--- config.mk ---
export PLATFORM = asap7
export DESIGN_NAME = exec_sequencer
export DESIGN_NICKNAME = d
export VERILOG_FILES = /design/src/rtl/exec_sequencer.sv
export SDC_FILE = /design/constraint.sdc
export NUM_CORES = 1
export LEC_CHECK = 0
export BUFFER_PORTS_ARGS = -buffer_cell BUFx4_ASAP7_75t_R
export CAP_MARGIN = 10
export CORE_UTILIZATION = 60
export CORNER = WC
export CTS_CLUSTER_DIAMETER = 50
export DETAILED_ROUTE_END_ITERATION = 6
export PLACE_DENSITY = 0.87
export RECOVER_POWER = 25
export SLEW_MARGIN = 20
export SYNTH_ARGS = -nofsm -noshare
export SYNTH_HDL_FRONTEND = slang
export SYNTH_SLANG_ARGS = --single-unit
--- constraint.sdc ---
# times in ps, capacitances in fF
create_clock -name clk -period 1010 [get_ports clk]
set_clock_uncertainty 15 [all_clocks]
set_input_delay 151.5 -clock clk [delete_from_list [all_inputs] [get_ports clk]]
set_output_delay 151.5 -clock clk [all_outputs]
set_load 10 [all_outputs]
--- src/rtl/exec_sequencer.sv ---
// Multi-cycle control sequencer: fetch/decode/execute/memory/writeback for a small
// ARM-style subset, with a retired-instruction counter and a sticky halt on illegal opcodes.
module exec_sequencer #(
  parameter int unsigned OPCODE_W = 11,
  parameter int unsigned CNT_W    = 32
) (
  input  logic                clk,
  input  logic                reset,
  input  logic                run,
  input  logic [OPCODE_W-1:0] opcode,
  input  logic                zero,
  input  logic                imem_ready,
  input  logic                dmem_ready,
  output logic                imem_req,
  output logic                dmem_read,
  output logic                dmem_write,
  output logic                ir_write,
  output logic                pc_write,
  output logic                pc_src,
  output logic                reg_write,
  output logic                mem_to_reg,
  output logic                alu_src,
  output logic [1:0]          alu_op,
  output logic [2:0]          state,
  output logic                halted,
  output logic [CNT_W-1:0]    instr_count
);

  typedef enum logic [2:0] {
    StIdle      = 3'd0,
    StFetch     = 3'd1,
    StDecode    = 3'd2,
    StExecute   = 3'd3,
    StMemory    = 3'd4,
    StWriteback = 3'd5,
    StHalt      = 3'd6
  } state_e;

  typedef enum logic [2:0] {
    ClsNone = 3'd0,
    ClsR    = 3'd1,
    ClsLdur = 3'd2,
    ClsStur = 3'd3,
    ClsCbz  = 3'd4,
    ClsB    = 3'd5,
    ClsIll  = 3'd6
  } cls_e;

  localparam logic [10:0] OpAdd  = 11'b10001011000;
  localparam logic [10:0] OpSub  = 11'b11001011000;
  localparam logic [10:0] OpAnd  = 11'b10001010000;
  localparam logic [10:0] OpOrr  = 11'b10101010000;
  localparam logic [10:0] OpLdur = 11'b11111000010;
  localparam logic [10:0] OpStur = 11'b11111000000;
  localparam logic [7:0]  OpCbz  = 8'b10110100;
  localparam logic [5:0]  OpB    = 6'b000101;

  state_e           state_q;
  cls_e             cls_q;
  cls_e             dec_cls;
  logic [CNT_W-1:0] instr_count_q;
  logic             retire;
  logic [10:0]      op;

  assign op = opcode[10:0];

  // Opcode is only looked at in DECODE; later states use the registered class.
  always_comb begin
    dec_cls = ClsIll;
    if (op == OpAdd || op == OpSub || op == OpAnd || op == OpOrr) begin
      dec_cls = ClsR;
    end else if (op == OpLdur) begin
      dec_cls = ClsLdur;
    end else if (op == OpStur) begin
      dec_cls = ClsStur;
    end else if (op[10:3] == OpCbz) begin
      dec_cls = ClsCbz;
    end else if (op[10:5] == OpB) begin
      dec_cls = ClsB;
    end
  end

  // Final cycle of every instruction, whichever path it takes.
  always_comb begin
    retire = 1'b0;
    unique case (state_q)
      StExecute:   retire = (cls_q == ClsCbz) || (cls_q == ClsB);
      StMemory:    retire = (cls_q == ClsStur) && dmem_ready;
      StWriteback: retire = 1'b1;
      default:     retire = 1'b0;
    endcase
  end

  always_ff @(posedge clk) begin
    if (reset) begin
      state_q       <= StIdle;
      cls_q         <= ClsNone;
      instr_count_q <= '0;
    end else begin
      if (retire) begin
        instr_count_q <= instr_count_q + {{(CNT_W-1){1'b0}}, 1'b1};
      end
      unique case (state_q)
        StIdle: begin
          if (run) state_q <= StFetch;
        end
        StFetch: begin
          if (imem_ready) state_q <= StDecode;
        end
        StDecode: begin
          cls_q   <= dec_cls;
          state_q <= (dec_cls == ClsIll) ? StHalt : StExecute;
        end
        StExecute: begin
          unique case (cls_q)
            ClsR:             state_q <= StWriteback;
            ClsLdur, ClsStur: state_q <= StMemory;
            ClsCbz, ClsB:     state_q <= StFetch;
            default:          state_q <= StHalt;
          endcase
        end
        StMemory: begin
          if (dmem_ready) begin
            state_q <= (cls_q == ClsLdur) ? StWriteback : StFetch;
          end
        end
        StWriteback: state_q <= StFetch;
        StHalt:      state_q <= StHalt;
        default:     state_q <= StIdle;
      endcase
    end
  end

  // Outputs depend only on state, registered class and the ready/zero inputs.
  always_comb begin
    imem_req   = 1'b0;
    dmem_read  = 1'b0;
    dmem_write = 1'b0;
    ir_write   = 1'b0;
    pc_write   = 1'b0;
    pc_src     = 1'b0;
    reg_write  = 1'b0;
    mem_to_reg = 1'b0;
    alu_src    = 1'b0;
    alu_op     = 2'b00;
    unique case (state_q)
      StFetch: begin
        imem_req = 1'b1;
        ir_write = imem_ready;
        pc_write = imem_ready;
      end
      StExecute: begin
        unique case (cls_q)
          ClsR: alu_op = 2'b10;
          ClsLdur, ClsStur: alu_src = 1'b1;
          ClsCbz: begin
            alu_op   = 2'b01;
            pc_write = zero;
            pc_src   = 1'b1;
          end
          ClsB: begin
            pc_write = 1'b1;
            pc_src   = 1'b1;
          end
          default: ;
        endcase
      end
      StMemory: begin
        alu_src    = 1'b1;
        dmem_read  = (cls_q == ClsLdur);
        dmem_write = (cls_q == ClsStur);
      end
      StWriteback: begin
        reg_write  = 1'b1;
        mem_to_reg = (cls_q == ClsLdur);
      end
      default: ;
    endcase
  end

  assign state       = state_q;
  assign halted      = (state_q == StHalt);
  assign instr_count = instr_count_q;

endmodule
==> results of run 1 <==
final cells by class:
type,instances,share of cell area
Clock buffer,8,0.01627
Inverter,54,0.05447
Multi-Input combinational cell,211,0.5008
Sequential cell,38,0.2524
Tap cell,58,0.03853
Timing Repair Buffer,64,0.1375
cells in the final DEF, fill, tap and decap left out, types with 2 or more instances in the layout:
master / Yosys / routed
NAND2x1: 8 / 8
AO31x2: 3 / 3
AND3x1: 17 / 17
OR4x1: 12 / 12
OA31x2: 2 / 2
AO21x1: 20 / 20
OAI21x1: 6 / 6
OA211x2: 10 / 10
AO22x1: 2 / 2
NOR3x1: 4 / 4
OR2x4: 3 / 3
OR2x2: 11 / 11
OR5x1: 5 / 5
OA21x2: 9 / 9
BUFx2: 18 / 22
XNOR2x2: 4 / 4
OR3x1: 29 / 29
BUFx4f: 0 / 3
AOI21x1: 7 / 7
AND5x1: 10 / 10
NOR2x1: 23 / 23
OR4x2: 2 / 2
INVx1: 53 / 53
AOI211x1: 3 / 3
AND2x2: 12 / 12
AND4x1: 5 / 5
DFFHQNx1: 38 / 38
BUFx4: 0 / 47
cell families (layout without fill, tap and decap cells):
| group | Yosys count | after routing | share of synthesized area |
|---|---|---|---|
| AO/OA/AOI/OAI | 63 | 63 | 0.1959 |
| XOR/XNOR | 4 | 4 | 0.01694 |
| buffers and inverters | 79 | 126 | 0.1270 |
| flip-flops | 38 | 38 | 0.2925 |
| AND/OR/NAND/NOR | 144 | 144 | 0.3676 |
state kept, by name, summed over array words and instances (netlist names):
| name | flops |
|---|---|
| state | 3 |
| cls_q | 3 |
| instr_count | 32 |
stage by stage:
step | std cells | hold WS (ps) | setup WS (ps)
floorplan | 328 | 73.12 | 318.9
global placement | 425 | 78.32 | 452.3
detailed placement | 425 | 80.80 | 444.3
CTS | 433 | 80.18 | 347.4
global route | 433 | 83.98 | 326.7
finish | 433 | 79.84 | 344.2
per-layer routing:
metal / track usage / vias to the layer above / routed length [µm]
M1: - / 1218 / -
M2: 0.1927 / 1612 / 267
M3: 0.1924 / 176 / 383
M4: 0.03888 / 39 / 79
M5: 0.02545 / 0 / 23
M6: 0 / 0 / 0
M7: 0 / - / 0
worst reg2reg max path: cells and delay by family (launching register included):
| family | cells | stage delay, ps |
|---|---|---|
| flops | 1 | 116 |
| compound gates | 1 | 15 |
| simple gates | 5 | 380 |
worst min path at each step:
stage / start / to / slack [ps] / depth (start not counted)
after floorplan: instr_count[8] / instr_count[8] / 73 / 1
after global placement: instr_count[8] / instr_count[8] / 78 / 1
after detailed placement: instr_count[8] / instr_count[8] / 81 / 1
after CTS: instr_count[8] / instr_count[8] / 80 / 1
after global routing: instr_count[8] / instr_count[8] / 84 / 1
final: instr_count[8] / instr_count[8] / 80 / 1
report_power, final:
part | total (mW) | switching, mW | internal (mW) | leakage, nW
clock network | 0.0197 | 0.0116 | 0.00815 | 10.4
registers | 0.0400 | 0.00290 | 0.0370 | 95.8
logic | 0.0251 | 0.0147 | 0.00987 | 526
total | 0.0847 | 0.0291 | 0.0550 | 633
==> run metrics, run 1 <==
PortBufs 63; top cells by count, synth INVx1 (53), DFFHQNx1 (38), OR3x1 (29); Die W 9.945 µm; endpoints failing setup 0; drt total wl 753 µm; Crit. End Element primary output; most frequent cell after synthesis INVx1; unrepaired setup endpoints after global routing no; total power 0.08473 mW; sequential cell area 11.08 µm²; Max FO, Critical Path 11; Hold Violations, Final 0; Area Overhead vs Synth 15.90%; period utilization 0.6592; Final Util 0.7111; cts hold-fix bufs 0; global-route wire length before repair 1.211 mm; Post-Syn Nets 345; clock insertion delay at the later pin of the skew report 79 ps; WP buf/inv 2; Worst Tran Pin Value 164.2 ps; vias in the first global route 2774; top-area cell type share of the netlist area 0.2925; Die Area 98.90 µm²; total stage count of the critical path 5; Critical Path Sink alu_op[0]; Seq/Total Area, Yosys 0.2925; Root Buffer BUFx2; Ports 64; crit start category flip-flop; YS warnings 1; Sink Count 38; CP delay by family, top simple AND/OR/NAND/NOR gates; Setup Buffers After CTS 0; Site Rows 29; Via-to-Cell Ratio 7.032; placed cell area 43.65 µm²; Post-synth ARST share 0; wire per inst 1.739 µm; core area 61.73 µm²; CTS tree built; grt ovf 0; WP data required 844 ps; Final ANT Viol Nets 0; Primary FF master, synth DFFHQNx1; CTS resizes 0; r2r setup slk 463 ps; share of layout cells above drive strength 1 0.3493; Crit-path slowest cell DFFHQNx1; Power Density 1930 nW/µm²; post-DP HPWL 573.5 µm; Starting Density 0.6136; Slew Viols, Final 0; Worst R2R Path Depth 6; Crit path top cell by count AND2x2; Slew headroom 0.4869; DR pass1 iterations 3; gpl congestion 0.5543; post-synth cell types 35; post-synthesis cell area 37.88 µm²; CTS max path bufs 2; Max Cap Viol 0; status completed; Critical path origin state[0]; fmax 1502 MHz; Num CTS Buffers 5; Final Instance Area 43.90 µm²; DR vias 3045; RR Endpoint instr_count[30]; largest net degree at the start of global routing 33; diode count 0; minimum clock period 665.8 ps; worst-path cell chain INVx1 > AND2x2 > AND4x1 > AND2x2 > BUFx4; top cells by area, synth DFFHQNx1 (29%), OR3x1 (6.7%), INVx1 (6.1%); Crit Path Category reg -> out; max incr delay on CP 140 ps; static leakage power 632.6 nW; Synth Instances 328; Layout fillers 341; DRC Markers 0; CTS clk-pin slew, worst paths 56 ps; Critical Path AT 499 ps; flops & latches, synth 38; initial DRC count 114; Hold Path Class reg -> reg; multi-input combinational cell area 21.99 µm²; setup TNS 0 ps; Critical R2R Launch instr_count[11]; IR drop worst, VDD 0.0007033 V; GRT Util Overall 0.09269; syn_area_per_cell 0.1155 µm²; DIE HEIGHT 9.945 µm; top cell type by total area after synthesis DFFHQNx1; final net count 391; CTS H-tree depth 2
(Power assumes the default switching activity.)
==> run 2: changes to the inputs <==
CORE_UTILIZATION = 56   (was 60)
PLACE_DENSITY = 0.83   (was 0.87)
clock period = 650 ps   (was 1010 ps; I/O delays follow)
==> run metrics, run 2 (synthesis gave the netlist of run 1 again) <==
status completed; DIE HEIGHT 10.22 µm; Layout fillers 365; most common cell after layout, fill and taps aside INVx1; largest net degree at the start of global routing 26; worst-path cell chain INVx1 > AND2x2 > AND4x1 > AND2x2 > BUFx4; M2 usage 0.1948; Switching Share 0.3506; initial DRC count 85; Num CTS Buffers 5; internal power 0.08226 mW; multi-input combinational cell area 21.99 µm²; Sink Count 38; period utilization 0.9404; WP buf/inv 2; GRT Util Overall 0.09041; Slew headroom 0.5194; CTS H-tree depth 2; Ports 64; DR vias 2997; Die Area 104.5 µm²; WP data required 538 ps; core area 66.05 µm²; Final ANT Viol Nets 0; max FFs per register 32; Starting Density 0.5735; Worst Tran Pin Value 153.8 ps; share of layout cells above drive strength 1 0.3545; endpoints failing setup 0; fmax 1636 MHz; Max FO, Critical Path 11; Root Buffer BUFx2; most frequent cells in the layout INVx1 (53), BUFx4 (43), DFFHQNx1 (38); Critical Path AT 499 ps; Gate power share 0.315; IR drop worst, VDD 0.0009262 V; Die W 10.22 µm; Via-to-Cell Ratio 6.842; Area Overhead vs Synth 16.51%; wire per inst 1.696 µm; DR pass1 iterations 3; Crit Path Category reg -> out; Crit path top cell by count AND2x2; grt ovf 0; Site Rows 30; final net count 395; setup TNS 0 ps; CTS max path bufs 2; Clock Power Share 0.205; cts hold-fix bufs 0; M4 usage 0.03686; crit start category flip-flop; CTS tree built; clock insertion delay at the later pin of the skew report 79 ps; static leakage power 630.6 nW; Top Usage Layer GRT M2; Crit. End Element primary output; DRC Markers 0; Hold Violations, Final 0; Power Density 2892 nW/µm²; Setup Buffers After CTS 0; Hold Slack 46.70 ps; CP delay by family, top simple AND/OR/NAND/NOR gates; Slew Viols, Final 0; post-DP HPWL 588.5 µm; PortBufs 63; M3 usage 0.1833; vias in the first global route 2853; CTS resizes 0; Crit-path slowest cell DFFHQNx1; minimum clock period 611.2 ps; unrepaired setup endpoints after global routing no; Hold Path Class in -> reg; sequential cell area 11.08 µm²; global-route wire length before repair 1.230 mm; Sequential Power Share 0.480; gpl congestion 0.5562; Max Cap Viol 0; max incr delay on CP 140 ps; drt total wl 743 µm; CTS clk-pin slew, worst paths 53 ps; diode count 0; net switching power 0.04475 mW
run 2: cell count changes in the layout (fill, tap and decap cells not counted):
cell / before / now
BUFx3: 0 / 1
INVx3: 1 / 2
BUFx4: 47 / 43
BUFx2: 22 / 27
BUFx6f: 0 / 2
BUFx4f: 3 / 1
run 2: routing by layer:
layer,wire [µm],vias to the layer above
M7,0,-
M6,0,0
M5,29,0
M4,88,40
M3,356,180
M2,268,1552
M1,-,1225
run 2: through the flow:
step	util	worst slack, ps	total power [mW]	std cells	instance area (µm²)
after global routing	0.6682	21.90	0.1314	438	44.13
final	0.6682	38.77	0.1276	438	44.13
after CTS	0.6770	38.66	0.1281	438	44.72
after global placement	0.6629	125.9	0.1028	428	43.78
after floorplan	-	12.86	0.09584	328	37.88
after detailed placement	0.6687	115.4	0.1038	431	44.16
run 2: power groups by stage:
stage	clock network, mW	logic, mW	registers, mW
after global placement	0	0.0392	0.0635
after global routing	0.0283	0.0416	0.0615
after detailed placement	0	0.0402	0.0637
after floorplan	0	0.0342	0.0617
after CTS	0.0267	0.0402	0.0612
final	0.0262	0.0402	0.0613
run 2: worst paths after layout:
path                            cells past startpoint            from         endpoint  slack, ps
worst max register to register                      6        state[0]  instr_count[22]        106
worst min-delay path                                2           reset         state[0]         47
worst max-delay path                                5        state[0]        alu_op[0]         39
worst min register to register                      1  instr_count[8]   instr_count[8]         81
run 2: worst register-to-register path, delay by kind of cell (launching register included):
kind	cells	stage delay (ps)
simple gates	5	332
flops	1	145
compound gates	1	33
run 2: cell type report:
class                      count  area share
multi-input combinational    211      0.4982
tap                           60     0.03964
clock buffer                   6     0.01090
inverter                      54     0.05418
sequential                    38      0.2511
timing repair buffer          68      0.1444
clock inverter                 1    0.001652
==> run 3: changes to the inputs <==
CORE_MARGIN = 2   (was not set)
CORE_UTILIZATION = 60   (was 56)
PLACE_DENSITY = 0.87   (was 0.83)
clock period = 755 ps   (was 650 ps; I/O delays follow)
==> run metrics, run 3 (synthesis gave the netlist of run 1 again) <==
setup TNS 0 ps; post-DP HPWL 649.9 µm; Switching Share 0.3363; r2r setup slk 212 ps; static leakage power 633.9 nW; Crit path top cell by count AND2x2; PortBufs 63; net switching power 0.03850 mW; CTS max path bufs 2; total power 0.1145 mW; CTS clk-pin slew, worst paths 50 ps; vias in the first global route 2739; largest net degree at the start of global routing 26; minimum clock period 624.0 ps; Crit-path slowest cell DFFHQNx1; gpl congestion 0.5574; IR drop worst, VDD 0.0008274 V; share of layout cells above drive strength 1 0.3528; Sink Count 38; final net count 393; HP Start reset; Slew Viols, Final 0; Sequential Power Share 0.466; Ports 64; Max Cap Viol 0; Root Buffer BUFx2; Final ANT Viol Nets 0; DR pass1 iterations 3; most common cell after layout, fill and taps aside INVx1; CTS H-tree depth 2; global-route wire length before repair 1.305 mm; period utilization 0.8265; crit start category flip-flop; internal power 0.07534 mW; Slew headroom 0.5092; Hold Violations, Final 0; max FFs per register 32; Site Rows 28; diode count 0; Worst R2R Path Depth 6; placed cells 423; Worst Tran Pin Value 157.1 ps; non-filler cells in the finished layout 433; grt ovf 0; Via-to-Cell Ratio 7.000; Final Instance Area 44.06 µm²; Die W 11.95 µm; Critical R2R Launch instr_count[11]; Clock Power Share 0.240; most frequent cells in the layout INVx1 (53), BUFx4 (45), DFFHQNx1 (38); RR Endpoint instr_count[30]; clock insertion delay at the later pin of the skew report 80 ps; worst-path cell chain INVx1 > AND2x2 > AND4x1 > AND2x2 > BUFx4; Worst Hold End state[0]; cts hold-fix bufs 0; Hold Path Class in -> reg; Gate power share 0.293; Max FO, Critical Path 11; CTS resizes 0; Starting Density 0.6355; endpoints failing setup 0; Crit Path Category reg -> out; Area Overhead vs Synth 16.32%; core area 59.60 µm²; DR vias 3031; GRT Util Overall 0.06976; Critical Path AT 496 ps; unrepaired setup endpoints after global routing no; Num CTS Buffers 5; CP delay by family, top simple AND/OR/NAND/NOR gates; WP data required 627 ps; placed cell area 43.59 µm²; Setup Buffers After CTS 0; CTS tree built; Die Area 142.7 µm²; Power Density 2598 nW/µm²; fmax 1603 MHz; Worst Hold Depth 2; status completed; DRC Markers 0; wire per inst 1.889 µm; WP buf/inv 2; drt total wl 818 µm; Crit. End Element primary output; max incr delay on CP 138 ps; DIE HEIGHT 11.95 µm; Final Util 0.7392; initial DRC count 59
-- run 3: changes by cell type in the layout (fill, tap and decap cells not counted) --
cell    change
INVx3       -1
BUFx4       +2
BUFx6f      -2
BUFx3       -1
BUFx4f      +2
BUFx2       -2
BUFx10      +1
-- run 3: how the worst max path moves through the flow --
stage                               start         endpoint  slack [ps]  depth (start not counted)
after global placement    instr_count[11]  instr_count[30]         233                          6
after detailed placement         state[0]        alu_op[0]         226                          5
final                            state[0]        alu_op[0]         131                          5
after global routing             state[0]        alu_op[0]         112                          5
after floorplan                  state[0]         pc_write         102                          6
after CTS                        state[0]        alu_op[0]         130                          5
-- run 3: routing by layer --
layer | GRT usage | routed length, µm | vias up
M6 | 0 | 0 | 0
M1 | - | - | 1222
M5 | 0.01732 | 34 | 0
M2 | 0.1469 | 299 | 1569
M7 | 0 | 0 | -
M3 | 0.1424 | 394 | 200
M4 | 0.03143 | 90 | 40
-- run 3: through the flow --
step	hold WS (ps)	setup WS [ps]
2_1_floorplan	73.12	102.1
3_3_place_gp	76.46	233.5
3_5_place_dp	79.70	225.5
4_1_cts	62.04	130.3
5_1_grt	59.48	112.1
6_report	65.08	131.0
-- run 3: power by group through the flow --
stage | clock [mW] | sequential (mW) | combinational (mW)
final | 0.0275 | 0.0534 | 0.0336
after global routing | 0.0290 | 0.0536 | 0.0350
after CTS | 0.0277 | 0.0533 | 0.0334
after detailed placement | 0 | 0.0554 | 0.0334
after global placement | 0 | 0.0554 | 0.0331
after floorplan | 0 | 0.0531 | 0.0295
-- run 3: layout make-up --
| type | count | area [µm²] |
|---|---|---|
| tap | 56 | 1.633 |
| sequential | 38 | 11.08 |
| clock buffer | 8 | 0.7582 |
| timing repair buffer | 66 | 6.211 |
| inverter | 54 | 2.391 |
| fill | 336 | 15.54 |
| multi-input combinational | 211 | 21.99 |
